==> src/rtl/tcm_enc_packer.sv <==
// Byte-stream to 8/9/10/11-bit word packer feeding tcm_enc: LSB-first repacking,
// one word per 4D symbol (every 4th i1sps), osop/oeop framing over pN words.
module tcm_enc_packer #(
  parameter int pN = 1000
) (
  input  logic        iclk,
  input  logic        ireset,
  input  logic        iclkena,
  input  logic [1:0]  icode,
  input  logic        i1sps,
  input  logic        isop,
  input  logic        ieop,
  input  logic        ival,
  input  logic [7:0]  idat,
  output logic        ordy,
  output logic        o1sps,
  output logic        osop,
  output logic        oeop,
  output logic        oval,
  output logic [10:0] odat,
  output logic        ounderrun,
  output logic [1:0]  ostate
);

  localparam int WW = (pN > 1) ? $clog2(pN) : 1;

  typedef enum logic [1:0] {
    S_IDLE = 2'd0,
    S_RUN  = 2'd1,
    S_TAIL = 2'd2
  } state_t;

  state_t      r_state, w_state_nxt;
  logic [23:0] r_acc, w_acc_nxt, w_acc_sh;
  logic [4:0]  r_cnt, w_cnt_nxt, w_cnt_sh;
  logic [WW-1:0] r_wcnt, w_wcnt_nxt;
  logic [1:0]  r_ph, w_ph_nxt;
  logic [1:0]  r_code, w_code_nxt;

  logic        r_o1sps, r_osop, r_oeop, r_oval, r_ounderrun;
  logic [10:0] r_odat;

  logic [3:0]  w_bits;
  logic [4:0]  w_bits5;
  logic [10:0] w_mask;
  logic [10:0] w_word;
  logic        w_accept, w_slot, w_emit, w_under, w_last;

  // Handshake: a byte transfers on a clock-enabled edge where ival & ordy are both
  // high. ordy depends only on registered state (and reset), never on ival.
  assign ordy = ~ireset & ((r_state == S_IDLE) |
                           ((r_state == S_RUN) & (r_cnt <= 5'd16)));

  assign w_accept = ival & ordy;
  assign w_bits   = 4'd8 + {2'b00, r_code};
  assign w_bits5  = {1'b0, w_bits};
  assign w_mask   = 11'h7FF >> (2'd3 - r_code);
  assign w_word   = r_acc[10:0] & w_mask;
  assign w_last   = (r_wcnt == WW'(pN - 1));

  // One word slot per 4 symbols; TAIL always emits, zero-padding missing bits.
  assign w_slot  = (r_state != S_IDLE) & i1sps & (r_ph == 2'd0);
  assign w_emit  = w_slot & ((r_state == S_TAIL) | (r_cnt >= w_bits5));
  assign w_under = w_slot & (r_state == S_RUN) & (r_cnt < w_bits5);

  assign w_acc_sh = w_emit ? (r_acc >> w_bits) : r_acc;
  assign w_cnt_sh = w_emit ? ((r_cnt > w_bits5) ? (r_cnt - w_bits5) : 5'd0) : r_cnt;

  always_comb begin
    w_state_nxt = r_state;
    w_acc_nxt   = w_acc_sh;
    w_cnt_nxt   = w_cnt_sh;
    w_wcnt_nxt  = r_wcnt;
    w_ph_nxt    = r_ph;
    w_code_nxt  = r_code;
    case (r_state)
      S_IDLE: begin
        w_ph_nxt = 2'd0;
        if (w_accept & isop) begin
          w_code_nxt  = icode;
          w_acc_nxt   = {16'd0, idat};
          w_cnt_nxt   = 5'd8;
          w_wcnt_nxt  = '0;
          w_state_nxt = ieop ? S_TAIL : S_RUN;
        end
      end
      S_RUN, S_TAIL: begin
        if (i1sps) w_ph_nxt = r_ph + 2'd1;
        // A byte landing with an emit goes at the post-shift count.
        if (w_accept) begin
          w_acc_nxt = w_acc_sh | ({16'd0, idat} << w_cnt_sh);
          w_cnt_nxt = w_cnt_sh + 5'd8;
          if (ieop) w_state_nxt = S_TAIL;
        end
        if (w_emit) begin
          if (w_last) begin
            w_state_nxt = S_IDLE;
            w_wcnt_nxt  = '0;
            w_ph_nxt    = 2'd0;
            w_acc_nxt   = '0;
            w_cnt_nxt   = 5'd0;
          end else begin
            w_wcnt_nxt = r_wcnt + WW'(1);
          end
        end
      end
      default: begin
        w_state_nxt = S_IDLE;
        w_acc_nxt   = '0;
        w_cnt_nxt   = 5'd0;
        w_wcnt_nxt  = '0;
        w_ph_nxt    = 2'd0;
      end
    endcase
  end

  always_ff @(posedge iclk) begin
    if (ireset) begin
      r_state     <= S_IDLE;
      r_acc       <= '0;
      r_cnt       <= 5'd0;
      r_wcnt      <= '0;
      r_ph        <= 2'd0;
      r_code      <= 2'd0;
      r_o1sps     <= 1'b0;
      r_osop      <= 1'b0;
      r_oeop      <= 1'b0;
      r_oval      <= 1'b0;
      r_ounderrun <= 1'b0;
      r_odat      <= 11'd0;
    end else if (iclkena) begin
      r_state     <= w_state_nxt;
      r_acc       <= w_acc_nxt;
      r_cnt       <= w_cnt_nxt;
      r_wcnt      <= w_wcnt_nxt;
      r_ph        <= w_ph_nxt;
      r_code      <= w_code_nxt;
      r_o1sps     <= i1sps;
      r_oval      <= w_emit;
      r_osop      <= w_emit & (r_wcnt == '0);
      r_oeop      <= w_emit & w_last;
      r_ounderrun <= w_under;
      if (w_emit) r_odat <= w_word;
    end
  end

  assign o1sps     = r_o1sps;
  assign osop      = r_osop;
  assign oeop      = r_oeop;
  assign oval      = r_oval;
  assign odat      = r_odat;
  assign ounderrun = r_ounderrun;
  assign ostate    = r_state;

endmodule

==> config.mk <==
export PLATFORM = ihp-sg13g2
export DESIGN_NAME = tcm_enc_packer
export DESIGN_NICKNAME = d
export VERILOG_FILES = /design/src/rtl/tcm_enc_packer.sv
export SDC_FILE = /design/constraint.sdc
export NUM_CORES = 1
export LEC_CHECK = 0
export BUFFER_PORTS_ARGS = -buffer_cell sg13g2_buf_2
export CAP_MARGIN = 40
export CORE_ASPECT_RATIO = 0.9
export CORE_MARGIN = 20
export CORE_UTILIZATION = 50
export CTS_BUF_LIST = sg13g2_buf_16
export DETAILED_ROUTE_END_ITERATION = 8
export PLACE_DENSITY = 0.68
export SLEW_MARGIN = 10
export SYNTH_ARGS = -nofsm -noshare
export SYNTH_HDL_FRONTEND = slang
export SYNTH_SLANG_ARGS = --single-unit
==> constraint.sdc <==
create_clock -name iclk -period 4.6 [get_ports iclk]
set_input_delay 0.23 -clock iclk [delete_from_list [all_inputs] [get_ports iclk]]
set_output_delay 0.23 -clock iclk [all_outputs]
set_load 0.005 [all_outputs]
==> ihp-sg13g2_excerpts/config.mk <==
# Some lines of ihp-sg13g2/config.mk
# The design's config.mk overrides what is set with ?=.
export DONT_USE_CELLS += \
sg13g2_lgcp_1 \
sg13g2_sighold \
sg13g2_slgcp_1 \
sg13g2_dfrbp_2
export MIN_ROUTING_LAYER    ?= Metal2
export MAX_ROUTING_LAYER    ?= Metal5
==> ihp-sg13g2_excerpts/tech.lef <==
# Some lines of ihp-sg13g2/lef/sg13g2_tech.lef
LAYER Metal2
  TYPE ROUTING ;
  DIRECTION VERTICAL ;
  PITCH 0.48 ;
  WIDTH 0.20 ;
END Metal2
LAYER Metal3
  TYPE ROUTING ;
  DIRECTION HORIZONTAL ;
  PITCH 0.42 ;
  WIDTH 0.20 ;
END Metal3
LAYER Metal4
  TYPE ROUTING ;
  DIRECTION VERTICAL ;
  PITCH 0.48 ;
  WIDTH 0.20 ;
END Metal4
LAYER Metal5
  TYPE ROUTING ;
  DIRECTION HORIZONTAL ;
  PITCH 0.42 ;
  WIDTH 0.20 ;
END Metal5
# Some lines of ihp-sg13g2/lef/sg13g2_stdcell.lef
SITE CoreSite
  CLASS CORE ;
  SIZE 0.48 BY 3.78 ;
END CoreSite
==> ihp-sg13g2_excerpts/setRC.tcl <==
# Some lines of ihp-sg13g2/setRC.tcl
# Resistance in kohm and capacitance in pF, per um of wire. Final timing uses extracted values instead.
set_layer_rc -layer Metal2 -resistance 2.53519E-03 -capacitance 1.69121E-04
set_layer_rc -layer Metal3 -resistance 1.54329E-03 -capacitance 1.82832E-04
set_layer_rc -layer Metal4 -resistance 6.31424E-04 -capacitance 1.66454E-04
set_layer_rc -layer Metal5 -resistance 6.84051E-04 -capacitance 8.57431E-05
set_wire_rc -signal -resistance 2.07259E-03 -capacitance 1.73072E-04
set_wire_rc -clock -resistance 2.48603E-03 -capacitance 1.44812E-04
==> ihp-sg13g2_excerpts/cells.lib <==
/* Excerpt of the cell library that the flow read, with its values unchanged. Cells: for some kinds
   of gate, the type with the most total area after synthesis (run 1). It also covers part of the
   worst setup path after synthesis (run 1). Delay tables are given for some arcs of that path, cut
   to the rows and columns near its slews and loads. Where several tables fit an arc's edges, the
   slowest sets its delay; tables that set no delay on this path are left out. Other cells,
   attributes and tables are omitted. */
/* ihp-sg13g2/lib/sg13g2_stdcell_typ_1p20V_25C.lib */
library (sg13g2_stdcell_typ_1p20V_25C) {
  delay_model : table_lookup;
  capacitive_load_unit (1,pf);
  leakage_power_unit : "1pW";
  time_unit : "1ns";
  voltage_unit : "1V";
  input_threshold_pct_fall : 50;
  input_threshold_pct_rise : 50;
  nom_temperature : 25;
  nom_voltage : 1.2;
  output_threshold_pct_fall : 50;
  output_threshold_pct_rise : 50;
  slew_lower_threshold_pct_fall : 20;
  slew_lower_threshold_pct_rise : 20;
  slew_upper_threshold_pct_fall : 80;
  slew_upper_threshold_pct_rise : 80;
  operating_conditions (sg13g2_stdcell_typ_1p20V_25C) {
    process : 1;
    temperature : 25;
    voltage : 1.2;
  }
  lu_table_template (TIMING_DELAY_7x7ds1) {
    variable_1 : input_net_transition;
    variable_2 : total_output_net_capacitance;
  }
  cell (sg13g2_a21o_1) {
    area : 12.7008;
    pin (X) {
      direction : "output";
      function : "((A1*A2)+B1)";
      max_capacitance : 0.3;
      timing () {
        related_pin : "A2";
        timing_sense : positive_unate;
        timing_type : combinational;
        when : "!B1";
        cell_rise (TIMING_DELAY_7x7ds1) {
          index_1 ("0.0966, 0.174, 0.3294");
          index_2 ("0.001, 0.0234, 0.039");
          values ( \
            "0.117911, 0.188922, 0.232824", \
            "0.142171, 0.214277, 0.258252", \
            "0.17877, 0.252846, 0.296815" \
          );
        }
      }
    }
    pin (A1) {
      direction : "input";
      capacitance : 0.00271758;
    }
    pin (A2) {
      direction : "input";
      capacitance : 0.00280734;
    }
    pin (B1) {
      direction : "input";
      capacitance : 0.00263163;
    }
  }
  cell (sg13g2_a221oi_1) {
    area : 14.5152;
    cell_leakage_power : 157.856;
    pin (Y) {
      direction : "output";
      function : "!((A1*A2)+(B1*B2)+C1)";
      max_capacitance : 0.3;
    }
    pin (A1) {
      direction : "input";
      capacitance : 0.00296655;
    }
    pin (A2) {
      direction : "input";
      capacitance : 0.00300247;
    }
    pin (B1) {
      direction : "input";
      capacitance : 0.00292453;
    }
    pin (B2) {
      direction : "input";
      capacitance : 0.00302059;
    }
    pin (C1) {
      direction : "input";
      capacitance : 0.0028559;
    }
  }
  cell (sg13g2_and2_1) {
    area : 9.072;
    pin (X) {
      direction : "output";
      function : "(A*B)";
      max_capacitance : 0.3;
      timing () {
        related_pin : "A";
        timing_sense : positive_unate;
        timing_type : combinational;
        cell_fall (TIMING_DELAY_7x7ds1) {
          index_1 ("0.0186, 0.0966");
          index_2 ("0.001, 0.0234");
          values ( \
            "0.0563805, 0.112298", \
            "0.0899375, 0.147249" \
          );
        }
      }
    }
    pin (A) {
      direction : "input";
      capacitance : 0.00254256;
    }
    pin (B) {
      direction : "input";
      capacitance : 0.00253612;
    }
  }
  cell (sg13g2_buf_8) {
    area : 23.5872;
    pin (X) {
      direction : "output";
      function : "A";
      max_capacitance : 2.4;
      timing () {
        related_pin : "A";
        timing_sense : positive_unate;
        timing_type : combinational;
        cell_rise (TIMING_DELAY_7x7ds1) {
          index_1 ("0.0186, 0.0966, 0.174");
          index_2 ("0.001, 0.1872");
          values ( \
            "0.0558704, 0.128711", \
            "0.0936785, 0.167695", \
            "0.118276, 0.194256" \
          );
        }
      }
    }
    pin (A) {
      direction : "input";
      capacitance : 0.00856578;
    }
  }
  cell (sg13g2_dfrbpq_1) {
    area : 48.9888;
    cell_leakage_power : 510.516;
    pin (Q) {
      direction : "output";
      function : "IQ";
      max_capacitance : 0.3;
      timing () {
        related_pin : "CLK";
        timing_sense : non_unate;
        timing_type : rising_edge;
        cell_fall (TIMING_DELAY_7x7ds1) {
          index_1 ("0.0186, 0.0966");
          index_2 ("0.001, 0.0234");
          values ( \
            "0.154285, 0.209118", \
            "0.191894, 0.246853" \
          );
        }
      }
    }
    pin (CLK) {
      direction : "input";
      capacitance : 0.00276968;
    }
    pin (D) {
      direction : "input";
      capacitance : 0.00141962;
    }
    pin (RESET_B) {
      direction : "input";
      capacitance : 0.00508666;
    }
    ff (IQ,IQN) {
      clear : "RESET_B'";
      clocked_on : "CLK";
      next_state : "D";
    }
  }
  cell (sg13g2_nand4_1) {
    area : 10.8864;
    pin (Y) {
      direction : "output";
      function : "!(A*B*C*D)";
      max_capacitance : 0.3;
      timing () {
        related_pin : "B";
        timing_sense : negative_unate;
        timing_type : combinational;
        cell_fall (TIMING_DELAY_7x7ds1) {
          index_1 ("0.0186, 0.0966, 0.174");
          index_2 ("0.001, 0.0234, 0.039");
          values ( \
            "0.0712232, 0.249198, 0.371532", \
            "0.0971045, 0.281225, 0.404159", \
            "0.115536, 0.311595, 0.435433" \
          );
        }
      }
    }
    pin (A) {
      direction : "input";
      capacitance : 0.00287103;
    }
    pin (B) {
      direction : "input";
      capacitance : 0.00301034;
    }
    pin (C) {
      direction : "input";
      capacitance : 0.00302907;
    }
    pin (D) {
      direction : "input";
      capacitance : 0.00299934;
    }
  }
  cell (sg13g2_o21ai_1) {
    area : 9.072;
    cell_leakage_power : 126.64;
    pin (Y) {
      direction : "output";
      function : "!((A1+A2)*B1)";
      max_capacitance : 0.3;
      timing () {
        related_pin : "A1";
        timing_sense : negative_unate;
        timing_type : combinational;
        cell_fall (TIMING_DELAY_7x7ds1) {
          index_1 ("0.0966, 0.174");
          index_2 ("0.001, 0.0234, 0.039");
          values ( \
            "0.0732122, 0.176555, 0.241735", \
            "0.089886, 0.206298, 0.274053" \
          );
        }
      }
    }
    pin (A1) {
      direction : "input";
      capacitance : 0.00337155;
    }
    pin (A2) {
      direction : "input";
      capacitance : 0.0033406;
    }
    pin (B1) {
      direction : "input";
      capacitance : 0.00320963;
    }
  }
}
# After elaboration in Yosys (flattened, before gate mapping)
# Index checks and enable logic that the tools add are counted.
# Widths: inputs -> output; s select.
# word_totals
out_inout_bits	19
elab_cells	83
inputBits	17
latchBits	0
rom_bits	0
ram_bits	0
ff_bits	61
mem_count	0
# classes
bitwise_logic	16
n_addsub	6
mux	28
multipliers	0
reduce_logical	9
n_eq_ne	5
n_shift	3
div_mod_pow	0
order_cmp	4
# ops
op	count
$mux 24	5
$pmux 24 s2	1
$mux 10	3
$mux 5	6
$or 24x24->24	1
$shl 8x5->24	1
$shr 24x4->24	1
$mux 2	10
$pmux 10 s2	1
$and 1x1->1	11
$and 11x11->11	1
$shr 11x2->11 const A	1
$add 10x1->10 const B	1
$eq 10x10->1 const B	1
$logic_not 10->1	1
$pmux 5 s2	1
$reduce_and 3->1	2
$add 5x4->5 const B	1
$ge 5x4->1	1
$gt 5x4->1	1
$le 5x5->1 const B	1
$lt 5x4->1	1
$sub 5x4->5	1
$add 4x2->4 const A	1
13 further kinds	16

# Logic depth before layout (Yosys ltp)
# Gate-level depths: netlist (run 1).
# depth
word_depth	11
mapped_depth	13
ltp_nobuf	8

# Worst setup path before layout (run 1)
# OpenSTA, ideal clock, no wires.
# synth_path
path_kind	reg-to-reg
startpoint	reg r_code[1]
endpoint	reg r_acc[16]
synth_period_minus_slack_ns	1.677
path_buffers	4
path_stages_with_launch	13
slack_ns	2.923
setup_time_ns	0.138
t_arrival_ns	1.539
t_required_ns	4.462
cell_sequence	dfrbpq_1 -> buf_16 -> nand2b_2 -> a21oi_2 -> a21o_1 -> buf_8 -> nand4_1 -> buf_4 -> and2_1 -> buf_8 -> a221oi_1 -> o21ai_1 -> a221oi_1
# synth_via
elab_chain_cells	11
# synth_rtl
element	line	text
start: declaration	38	logic [1:0] r_code, w_code_nxt;
start signal: assignment	137	r_code <= w_code_nxt;
$add 4x2->4 *	55	assign w_bits = 4'd8 + {2'b00, r_code};
$ge 5x4->1	63	assign w_emit = w_slot & ((r_state == S_TAIL) | (r_cnt >= w_bits5));
$or 1x1->1	63	
$and 1x1->1	63	
$mux 5	67	assign w_cnt_sh = w_emit ? ((r_cnt > w_bits5) ? (r_cnt - w_bits5) : 5'd0) : r_cnt;
$shl 8x5->24	91	w_acc_nxt = w_acc_sh | ({16'd0, idat} << w_cnt_sh);
$or 24x24->24	91	
$mux 24	90	if (w_accept) begin
$mux 24	96	if (w_last) begin
$mux 24	95	if (w_emit) begin
$pmux 24 s2 *	76	case (r_state)
end signal: assignment	133	r_acc <= w_acc_nxt;
end: declaration	34	logic [23:0] r_acc, w_acc_nxt, w_acc_sh;
# Mark *: on every way between the ends. The rest lies on a longest branch, timed or not.
# A chain may end at the register's enable or synchronous reset.

# Worst setup path in the final report (run 1)
# layout_path
startpoint	reg r_cnt[0]
endpoint	reg r_acc[12]
# layout_via
elab_chain_cells	10
# layout_rtl
element	line	text
start: declaration	35	logic [4:0] r_cnt, w_cnt_nxt, w_cnt_sh;
start signal: assignment	134	r_cnt <= w_cnt_nxt;
$ge 5x4->1	63	
$or 1x1->1	63	
$and 1x1->1	63	
$mux 5	67	
$shl 8x5->24	91	
$or 24x24->24	91	
$mux 24	90	
$mux 24	96	
$mux 24	95	
$pmux 24 s2 *	76	
# Marks and branches as above.

# Cells and area after synthesis (run 1), for the excerpt's cell types
# synth_cells_by_type
cell	count	area_um2
dfrbpq_1	61	2988.3
a221oi_1	40	580.6
o21ai_1	59	535.2
and2_1	21	190.5
a21o_1	14	177.8
nand4_1	16	174.2
buf_8	5	117.9
other types (33)	414	4250.4
total	630	9015.0

# Worst setup path after synthesis (run 1), arc by arc
# OpenSTA, ideal clock, no wires.
# synth_launch
path_kind	reg-to-reg
launch_clock_arrival_ns	0.0000
# synth_arcs
cell	arc	edges	input_transition_ns	fanout	output_load_pF	cell_delay_ns
dfrbpq_1	CLK -> Q	rise -> fall	0.0000	1	0.0168	0.1839
buf_16	A -> X	fall -> fall	0.0597	9	0.0281	0.0875
nand2b_2	A_N -> Y	fall -> fall	0.0226	2	0.0088	0.1038
a21oi_2	A2 -> Y	fall -> rise	0.0438	8	0.0313	0.1502
a21o_1	A2 -> X	rise -> rise	0.1549	1	0.0087	0.1609
buf_8	A -> X	rise -> rise	0.0521	6	0.0210	0.0800
nand4_1	B -> Y	rise -> fall	0.0255	1	0.0036	0.0938
buf_4	A -> X	fall -> fall	0.0857	10	0.0303	0.1152
and2_1	A -> X	fall -> fall	0.0396	1	0.0084	0.0841
buf_8	A -> X	fall -> fall	0.0377	6	0.0340	0.0838
a221oi_1	A2 -> Y	fall -> rise	0.0288	2	0.0069	0.1755
o21ai_1	A1 -> Y	rise -> fall	0.1575	1	0.0030	0.0962
a221oi_1	B2 -> Y	fall -> rise	0.0533	1	0.0014	0.1239
# synth_capture
t_arrival_ns	1.5387
t_required_ns	4.4617
slack_ns	2.9230

==> impl_metrics.env, run 1 <==
export IMPL_status="complete, but fails checks"
export IMPL_violations="fanout limit"
export IMPL_worst_path_max_delay_cell="a221oi_1"
export IMPL_ys_types=40
export IMPL_first_pass_iters=4
export IMPL_worst_endpoint_required_ns=4.68
export IMPL_h_tree_depth=4
export IMPL_power_density_nw_per_um2=159
export IMPL_multi_input_area_um2=5210
export IMPL_dp_slack_ns=2.37
export IMPL_p_seq_share_pct=45.9
export IMPL_drc=0
export IMPL_layout_setup_ws_ns=2.25
export IMPL_crit_chain="buf_1 > nor2b_2 > a21oi_2 > o21ai_1 > a221oi_1 > nand4_1 > nor2_1 > a221oi_1 > a21oi_1"
export IMPL_routed_wl_mm=21.9
export IMPL_grt_pass1_wl_mm=33.8
export IMPL_hold_class="in2reg"
export IMPL_grt_max_degree=17
export IMPL_drive_above_1_share_pct=9.66
export IMPL_portBuffers=35
export IMPL_yosysWarningCount=1
export IMPL_cts_setup_buffers=0
export IMPL_antenna_found_initial=0
export IMPL_drv_fanout=1
export IMPL_p_sw_uw=309
export IMPL_arrival_ns=2.43
export IMPL_clkTransAtPathRegs_ns=0.03
export IMPL_p_int_uw=1310
export IMPL_power_frac_comb_pct=8.6
export IMPL_finalNetCount=751
export IMPL_slew_limit_headroom_pct=75.6
export IMPL_num_vias=5222
export IMPL_cts_resized=0
export IMPL_p_total_uw=1620
export IMPL_io_pins=36
export IMPL_first_global_vias=4953
export IMPL_fillCellCount=930
export IMPL_swShare_pct=19.0
export IMPL_layout_min_cycle_time_ns=2.35
export IMPL_wl_per_cell_um=29.8
export IMPL_gp_congestion=0.490
export IMPL_row_count=32
export IMPL_max_stage_delay_ns=0.53
export IMPL_cts_hold_buf=0
export IMPL_r2r_end="r_acc[12]$_SDFFE_PP0P_"
export IMPL_cts_max_path_buffers=2
export IMPL_reg2reg_from="r_cnt[0]$_SDFFE_PP0P_"
export IMPL_start_kind="register"
export IMPL_finalSetupTns_ns=0
export IMPL_regArea_um2=2990
export IMPL_clockRootBuffer="buf_16"
export IMPL_post_route_period_util_pct=51.1
export IMPL_drtAntennaViolNets=0
export IMPL_grt_ovfl_total=0
export IMPL_min_to="r_code[1]$_SDFFE_PP0P_"
export IMPL_vias_per_cell=7.10
export IMPL_syn_area_um2=9020
export IMPL_timing_critical_path_mode_cell="a221oi_1"
export IMPL_hold_worst_slack_ns=0.197
export IMPL_final_common_cell="nand2_1"
export IMPL_p_leak_uw=0.479
export IMPL_antenna_cells=0
export IMPL_max_freq_mhz=425
export IMPL_taps=0
export IMPL_clock_latency_ns=0.22
export IMPL_synth_cells=630
export IMPL_areaGrowthSynthToFinish_pct=13.4
export IMPL_drt_first_iter_violations=415
export IMPL_min_delay_path_depth=3
export IMPL_ys_ff_latch=61
export IMPL_cts_made_buffers=17
export IMPL_fp_dieH_um=167
export IMPL_final_hold_viol_count=0
export IMPL_die_area_um2=30400
export IMPL_rr_worst_depth=9
export IMPL_hold_path_startpoint="icode[1]"
export IMPL_path_class="reg2reg"
export IMPL_ff2ff_setup_slack_ns=2.25
export IMPL_start_util_pct=52.8
export IMPL_worst_path_max_fanout=8
export IMPL_synth_seq_area_share_pct=33.1
export IMPL_tritoncts="built"
export IMPL_die_x_um=182
export IMPL_layout_common_cells="nand2_1, a21oi_1, dfrbpq_1, tiehi, o21ai_1"
export IMPL_clkPwrFrac_pct=45.6
export IMPL_coreArea_um2=17100
export IMPL_ir_drop_v=0.00293
export IMPL_endpoint_kind="register"
export IMPL_worstSetupStartpoint="r_cnt[0]$_SDFFE_PP0P_"
export IMPL_synthFlopType="dfrbpq_1"
export IMPL_grtUsageTotal_pct=9.62
export IMPL_rsz0062_at_grt="false"
export IMPL_setup_viol=0
export IMPL_dp_hpwl_mm=17.1
export IMPL_post_synth_cell_area_avg_um2=14.3
export IMPL_drv_cap=0
export IMPL_fin_skew_ns=0.0137
export IMPL_tritoncts_num_sinks=61
export IMPL_max_slew_worst_pin_slew_ns=0.611
export IMPL_drv_slew=0
==> per-stage QoR <==
step | utilization (%) | area, um2 | cells
floorplan | - | 9450 | 690
global placement | 55.3 | 9430 | 715
detailed placement | 55.3 | 9430 | 715
CTS | 59.9 | 10200 | 735
global route | 59.9 | 10200 | 735
finish | 59.9 | 10200 | 735
==> synthesized netlist by cell type (all sizes together), types with 5 or more instances <==
cell,n,area [um2]
mux4,11,419
and2,22,201
nand2,74,548
or2,5,45.4
nor2,41,305
mux2,13,236
nand3b,8,102
nor4,10,120
o21ai,59,535
nor2b,15,143
a21oi,67,630
a22oi,19,206
nand4,16,174
inv,18,98.0
a221oi,40,581
a21o,14,178
nor3,22,236
nand2b,8,78.0
nand3,29,263
dfrbpq,61,2990
buf,62,713
==> flip-flops by register name, indices dropped and copies added (netlist names) <==
| signal | flops |
|---|---|
| r_ph | 2 |
| r_wcnt | 10 |
| r_acc | 24 |
| osop | 1 |
| oval | 1 |
| ounderrun | 1 |
| odat | 11 |
| oeop | 1 |
| r_code | 2 |
| o1sps | 1 |
| r_cnt | 5 |
| ostate | 2 |
==> worst max-delay path: cells and delay by family (launching register included) <==
family / cells / cell delay, ns
and+or+nand+nor: 3 / 0.74
buffers and inverters: 1 / 0.19
AOI/OAI and AO/OA: 5 / 1.05
DFF: 1 / 0.23
==> cells by family (layout without fill, tap and decap cells) <==
logic type             count (synthesis)  in the layout  synth area share (%)
AO/OA/AOI/OAI                        199            199                  23.6
flip-flops                            61             61                  33.1
buffers and inverters                 80            125                  9.00
XOR/XNOR                               4              4                 0.644
multiplexers                          24             24                  7.27
AND/OR/NAND/NOR                      261            261                  26.2
other                                  1             61                0.0805
==> worst max-delay path by stage <==
stage | end | cells after the start
floorplan | r_acc[16]$_SDFFE_PP0P_ | 12
CTS | r_wcnt[1]$_SDFFE_PP0P_ | 11
finish | r_acc[12]$_SDFFE_PP0P_ | 9
global placement | r_acc[11]$_SDFFE_PP0P_ | 10
global route | r_acc[12]$_SDFFE_PP0P_ | 9
detailed placement | r_wcnt[1]$_SDFFE_PP0P_ | 11
==> final cells by class <==
type | count | area share, %
clock buffer | 17 | 7.54
clock inverter | 3 | 0.160
inverter | 18 | 0.959
multi-input combinational | 488 | 51.0
sequential | 61 | 29.2
tie | 61 | 4.33
timing repair buffer | 87 | 6.80
==> routing by layer <==
metal | global-route usage [%] | up-vias | wire length [um]
Metal2 | 24.6 | 2422 | 10700
Metal4 | 0.235 | 7 | 1590
Metal1 | - | 2520 | -
Metal3 | 14.8 | 273 | 9610
Metal5 | 0 | - | 36
==> power groups by stage <==
stage / clock [uW] / combinational (uW) / sequential, uW
final: 739 / 139 / 745
after CTS: 748 / 134 / 744
after floorplan: 0 / 102 / 744
after global placement: 0 / 131 / 749
after detailed placement: 0 / 133 / 750
after global routing: 770 / 150 / 745
Note: power is estimated with default switching activity, not from simulation.
==> run 2, diff against run 1 <==
Settings changed: PLACE_DENSITY 0.68 to 0.71.
Clock period 4.6 ns to 2 ns, I/O delays scaled along.
==> impl_metrics.env, run 2 (same netlist as run 1, synthesis figures left out) <==
export IMPL_grtUsageTotal_pct=9.72
export IMPL_dp_hpwl_mm=17.3
export IMPL_taps=0
export IMPL_cts_max_path_buffers=2
export IMPL_num_vias=5463
export IMPL_endpoint_kind="register"
export IMPL_violations="fanout limit"
export IMPL_top_register="r_acc"
export IMPL_power_density_nw_per_um2=353
export IMPL_worst_endpoint_required_ns=2.07
export IMPL_clockRootBuffer="buf_16"
export IMPL_areaGrowthSynthToFinish_pct=17.6
export IMPL_routed_wl_mm=22.4
export IMPL_path_class="reg2reg"
export IMPL_regArea_um2=3000
export IMPL_cts_made_buffers=17
export IMPL_finalNetCount=789
export IMPL_p_total_uw=3740
export IMPL_arrival_ns=1.99
export IMPL_largest_register_ffs=24
export IMPL_clkTransAtPathRegs_ns=0.02
export IMPL_fin_skew_ns=0.00854
export IMPL_first_pass_iters=5
export IMPL_final_hold_viol_count=0
export IMPL_h_tree_depth=4
export IMPL_slew_limit_headroom_pct=79.9
export IMPL_drc=0
export IMPL_gp_congestion=0.527
export IMPL_wl_metal4_mm=2.07
export IMPL_start_kind="register"
export IMPL_critPathCapture="r_acc[8]$_SDFFE_PP0P_"
export IMPL_place_area_um2=9630
export IMPL_routed_top_layer="Metal5"
export IMPL_drv_slew=0
export IMPL_p_leak_uw=0.459
export IMPL_r2r_end="r_acc[8]$_SDFFE_PP0P_"
export IMPL_tritoncts="built"
export IMPL_die_x_um=182
export IMPL_clock_latency_ns=0.21
export IMPL_metal3_length_mm=9.73
export IMPL_rr_worst_depth=9
export IMPL_fillCellCount=913
export IMPL_vias_per_cell=7.07
export IMPL_layout_min_cycle_time_ns=1.92
export IMPL_hold_class="in2reg"
export IMPL_reg2reg_from="r_code[1]$_SDFFE_PP0P_"
export IMPL_io_pins=36
export IMPL_drt_first_iter_violations=590
export IMPL_wl_metal2_mm=10.5
export IMPL_ir_drop_v=0.0189
export IMPL_drtAntennaViolNets=0
export IMPL_rsz0062_at_grt="false"
export IMPL_setup_viol=0
export IMPL_drv_fanout=1
export IMPL_max_freq_mhz=520
export IMPL_grt_pass1_wl_mm=34.6
export IMPL_grt_max_degree=17
export IMPL_drv_cap=0
export IMPL_post_route_period_util_pct=96.2
export IMPL_die_area_um2=30400
export IMPL_fp_dieH_um=167
export IMPL_row_count=32
export IMPL_multi_input_area_um2=5250
export IMPL_start_util_pct=52.8
export IMPL_finalSetupTns_ns=0
export IMPL_first_global_vias=5111
export IMPL_antenna_cells=0
export IMPL_status="complete, but fails checks"
export IMPL_drive_above_1_share_pct=13.2
export IMPL_tritoncts_num_sinks=61
export IMPL_ff2ff_setup_slack_ns=0.08
export IMPL_worst_path_max_fanout=8
export IMPL_worstSetupStartpoint="r_code[1]$_SDFFE_PP0P_"
export IMPL_portBuffers=35
export IMPL_antenna_found_initial=0
export IMPL_coreArea_um2=17100
export IMPL_max_slew_worst_pin_slew_ns=0.505
export IMPL_grt_ovfl_total=0
export IMPL_layout_common_cells="buf_1, nand2_1, a21oi_1"
export IMPL_final_common_cell="buf_1"
export IMPL_layout_setup_ws_ns=0.0763
export IMPL_final_area_um2=10600
export IMPL_wl_per_cell_um=29.0
export IMPL_dp_slack_ns=0.0758
-- run 2: cell types whose count changed in the layout (fill, tap and decap cells not counted), moves of 2 or more --
cell / change
and2_1: -2
and2_2: +2
buf_1: +21
buf_2: +14
buf_4: +2
dfrbpq_1: -4
dfrbpq_2: +4
-- run 2: metrics by stage --
step | utilization [%] | hold WS (ns) | std cells
final | 62.1 | 0.0770 | 773
after global routing | 62.1 | 0.0640 | 773
after CTS | 61.0 | 0.0678 | 758
after detailed placement | 56.4 | 0.291 | 738
after global placement | 56.4 | 0.285 | 738
after floorplan | - | 0.206 | 690
-- run 2: area by class of cell --
type	count	share of cell area, %
flip-flops and latches	61	28.3
clock inverters	3	0.154
repair buffers	125	9.69
clock buffers	17	7.27
tie cells	61	4.18
inverters	18	0.924
multi-input cells	488	49.5
-- run 2: where the power goes --
group	total [uW]	switching (uW)	internal [uW]
combinational	341	219	121
sequential	1720	26.2	1690
clock	1680	457	1230
total	3740	703	3040
-- run 2: what timing repair did --
action                                  CTS  global route
setup buffers                             0            15
endpoints found under the hold margin     0             0
endpoints found under the setup margin    0            23
hold buffers                              0             0
resized for setup                         0            16
-- run 2: worst max-delay path, cell delays in order (launching register included) --
cell and delay (ns):
dfrbpq_2 0.22, nand2b_2 0.14, a21oi_2 0.17, a21o_1 0.24
nand4_1 0.21, buf_1 0.17, a221oi_1 0.20, a221oi_1 0.14
o21ai_1 0.17, a221oi_1 0.10
-- run 2: metal layers --
layer / global-route usage (%) / vias to the layer above
Metal1: - / 2593
Metal3: 15.1 / 356
Metal5: 0 / -
Metal4: 0.0881 / 17
Metal2: 24.8 / 2497
-- run 2: how the worst min path moves through the flow --
stage,start,to,cells after the start
final,icode[0],r_code[0]$_SDFFE_PP0P_,3
after global routing,icode[1],r_code[1]$_SDFFE_PP0P_,3
after CTS,icode[0],r_code[0]$_SDFFE_PP0P_,3
after detailed placement,odat[0]$_SDFFE_PP0P_,odat[0]$_SDFFE_PP0P_,2
after global placement,icode[0],r_code[0]$_SDFFE_PP0P_,3
after floorplan,icode[0],r_code[0]$_SDFFE_PP0P_,2
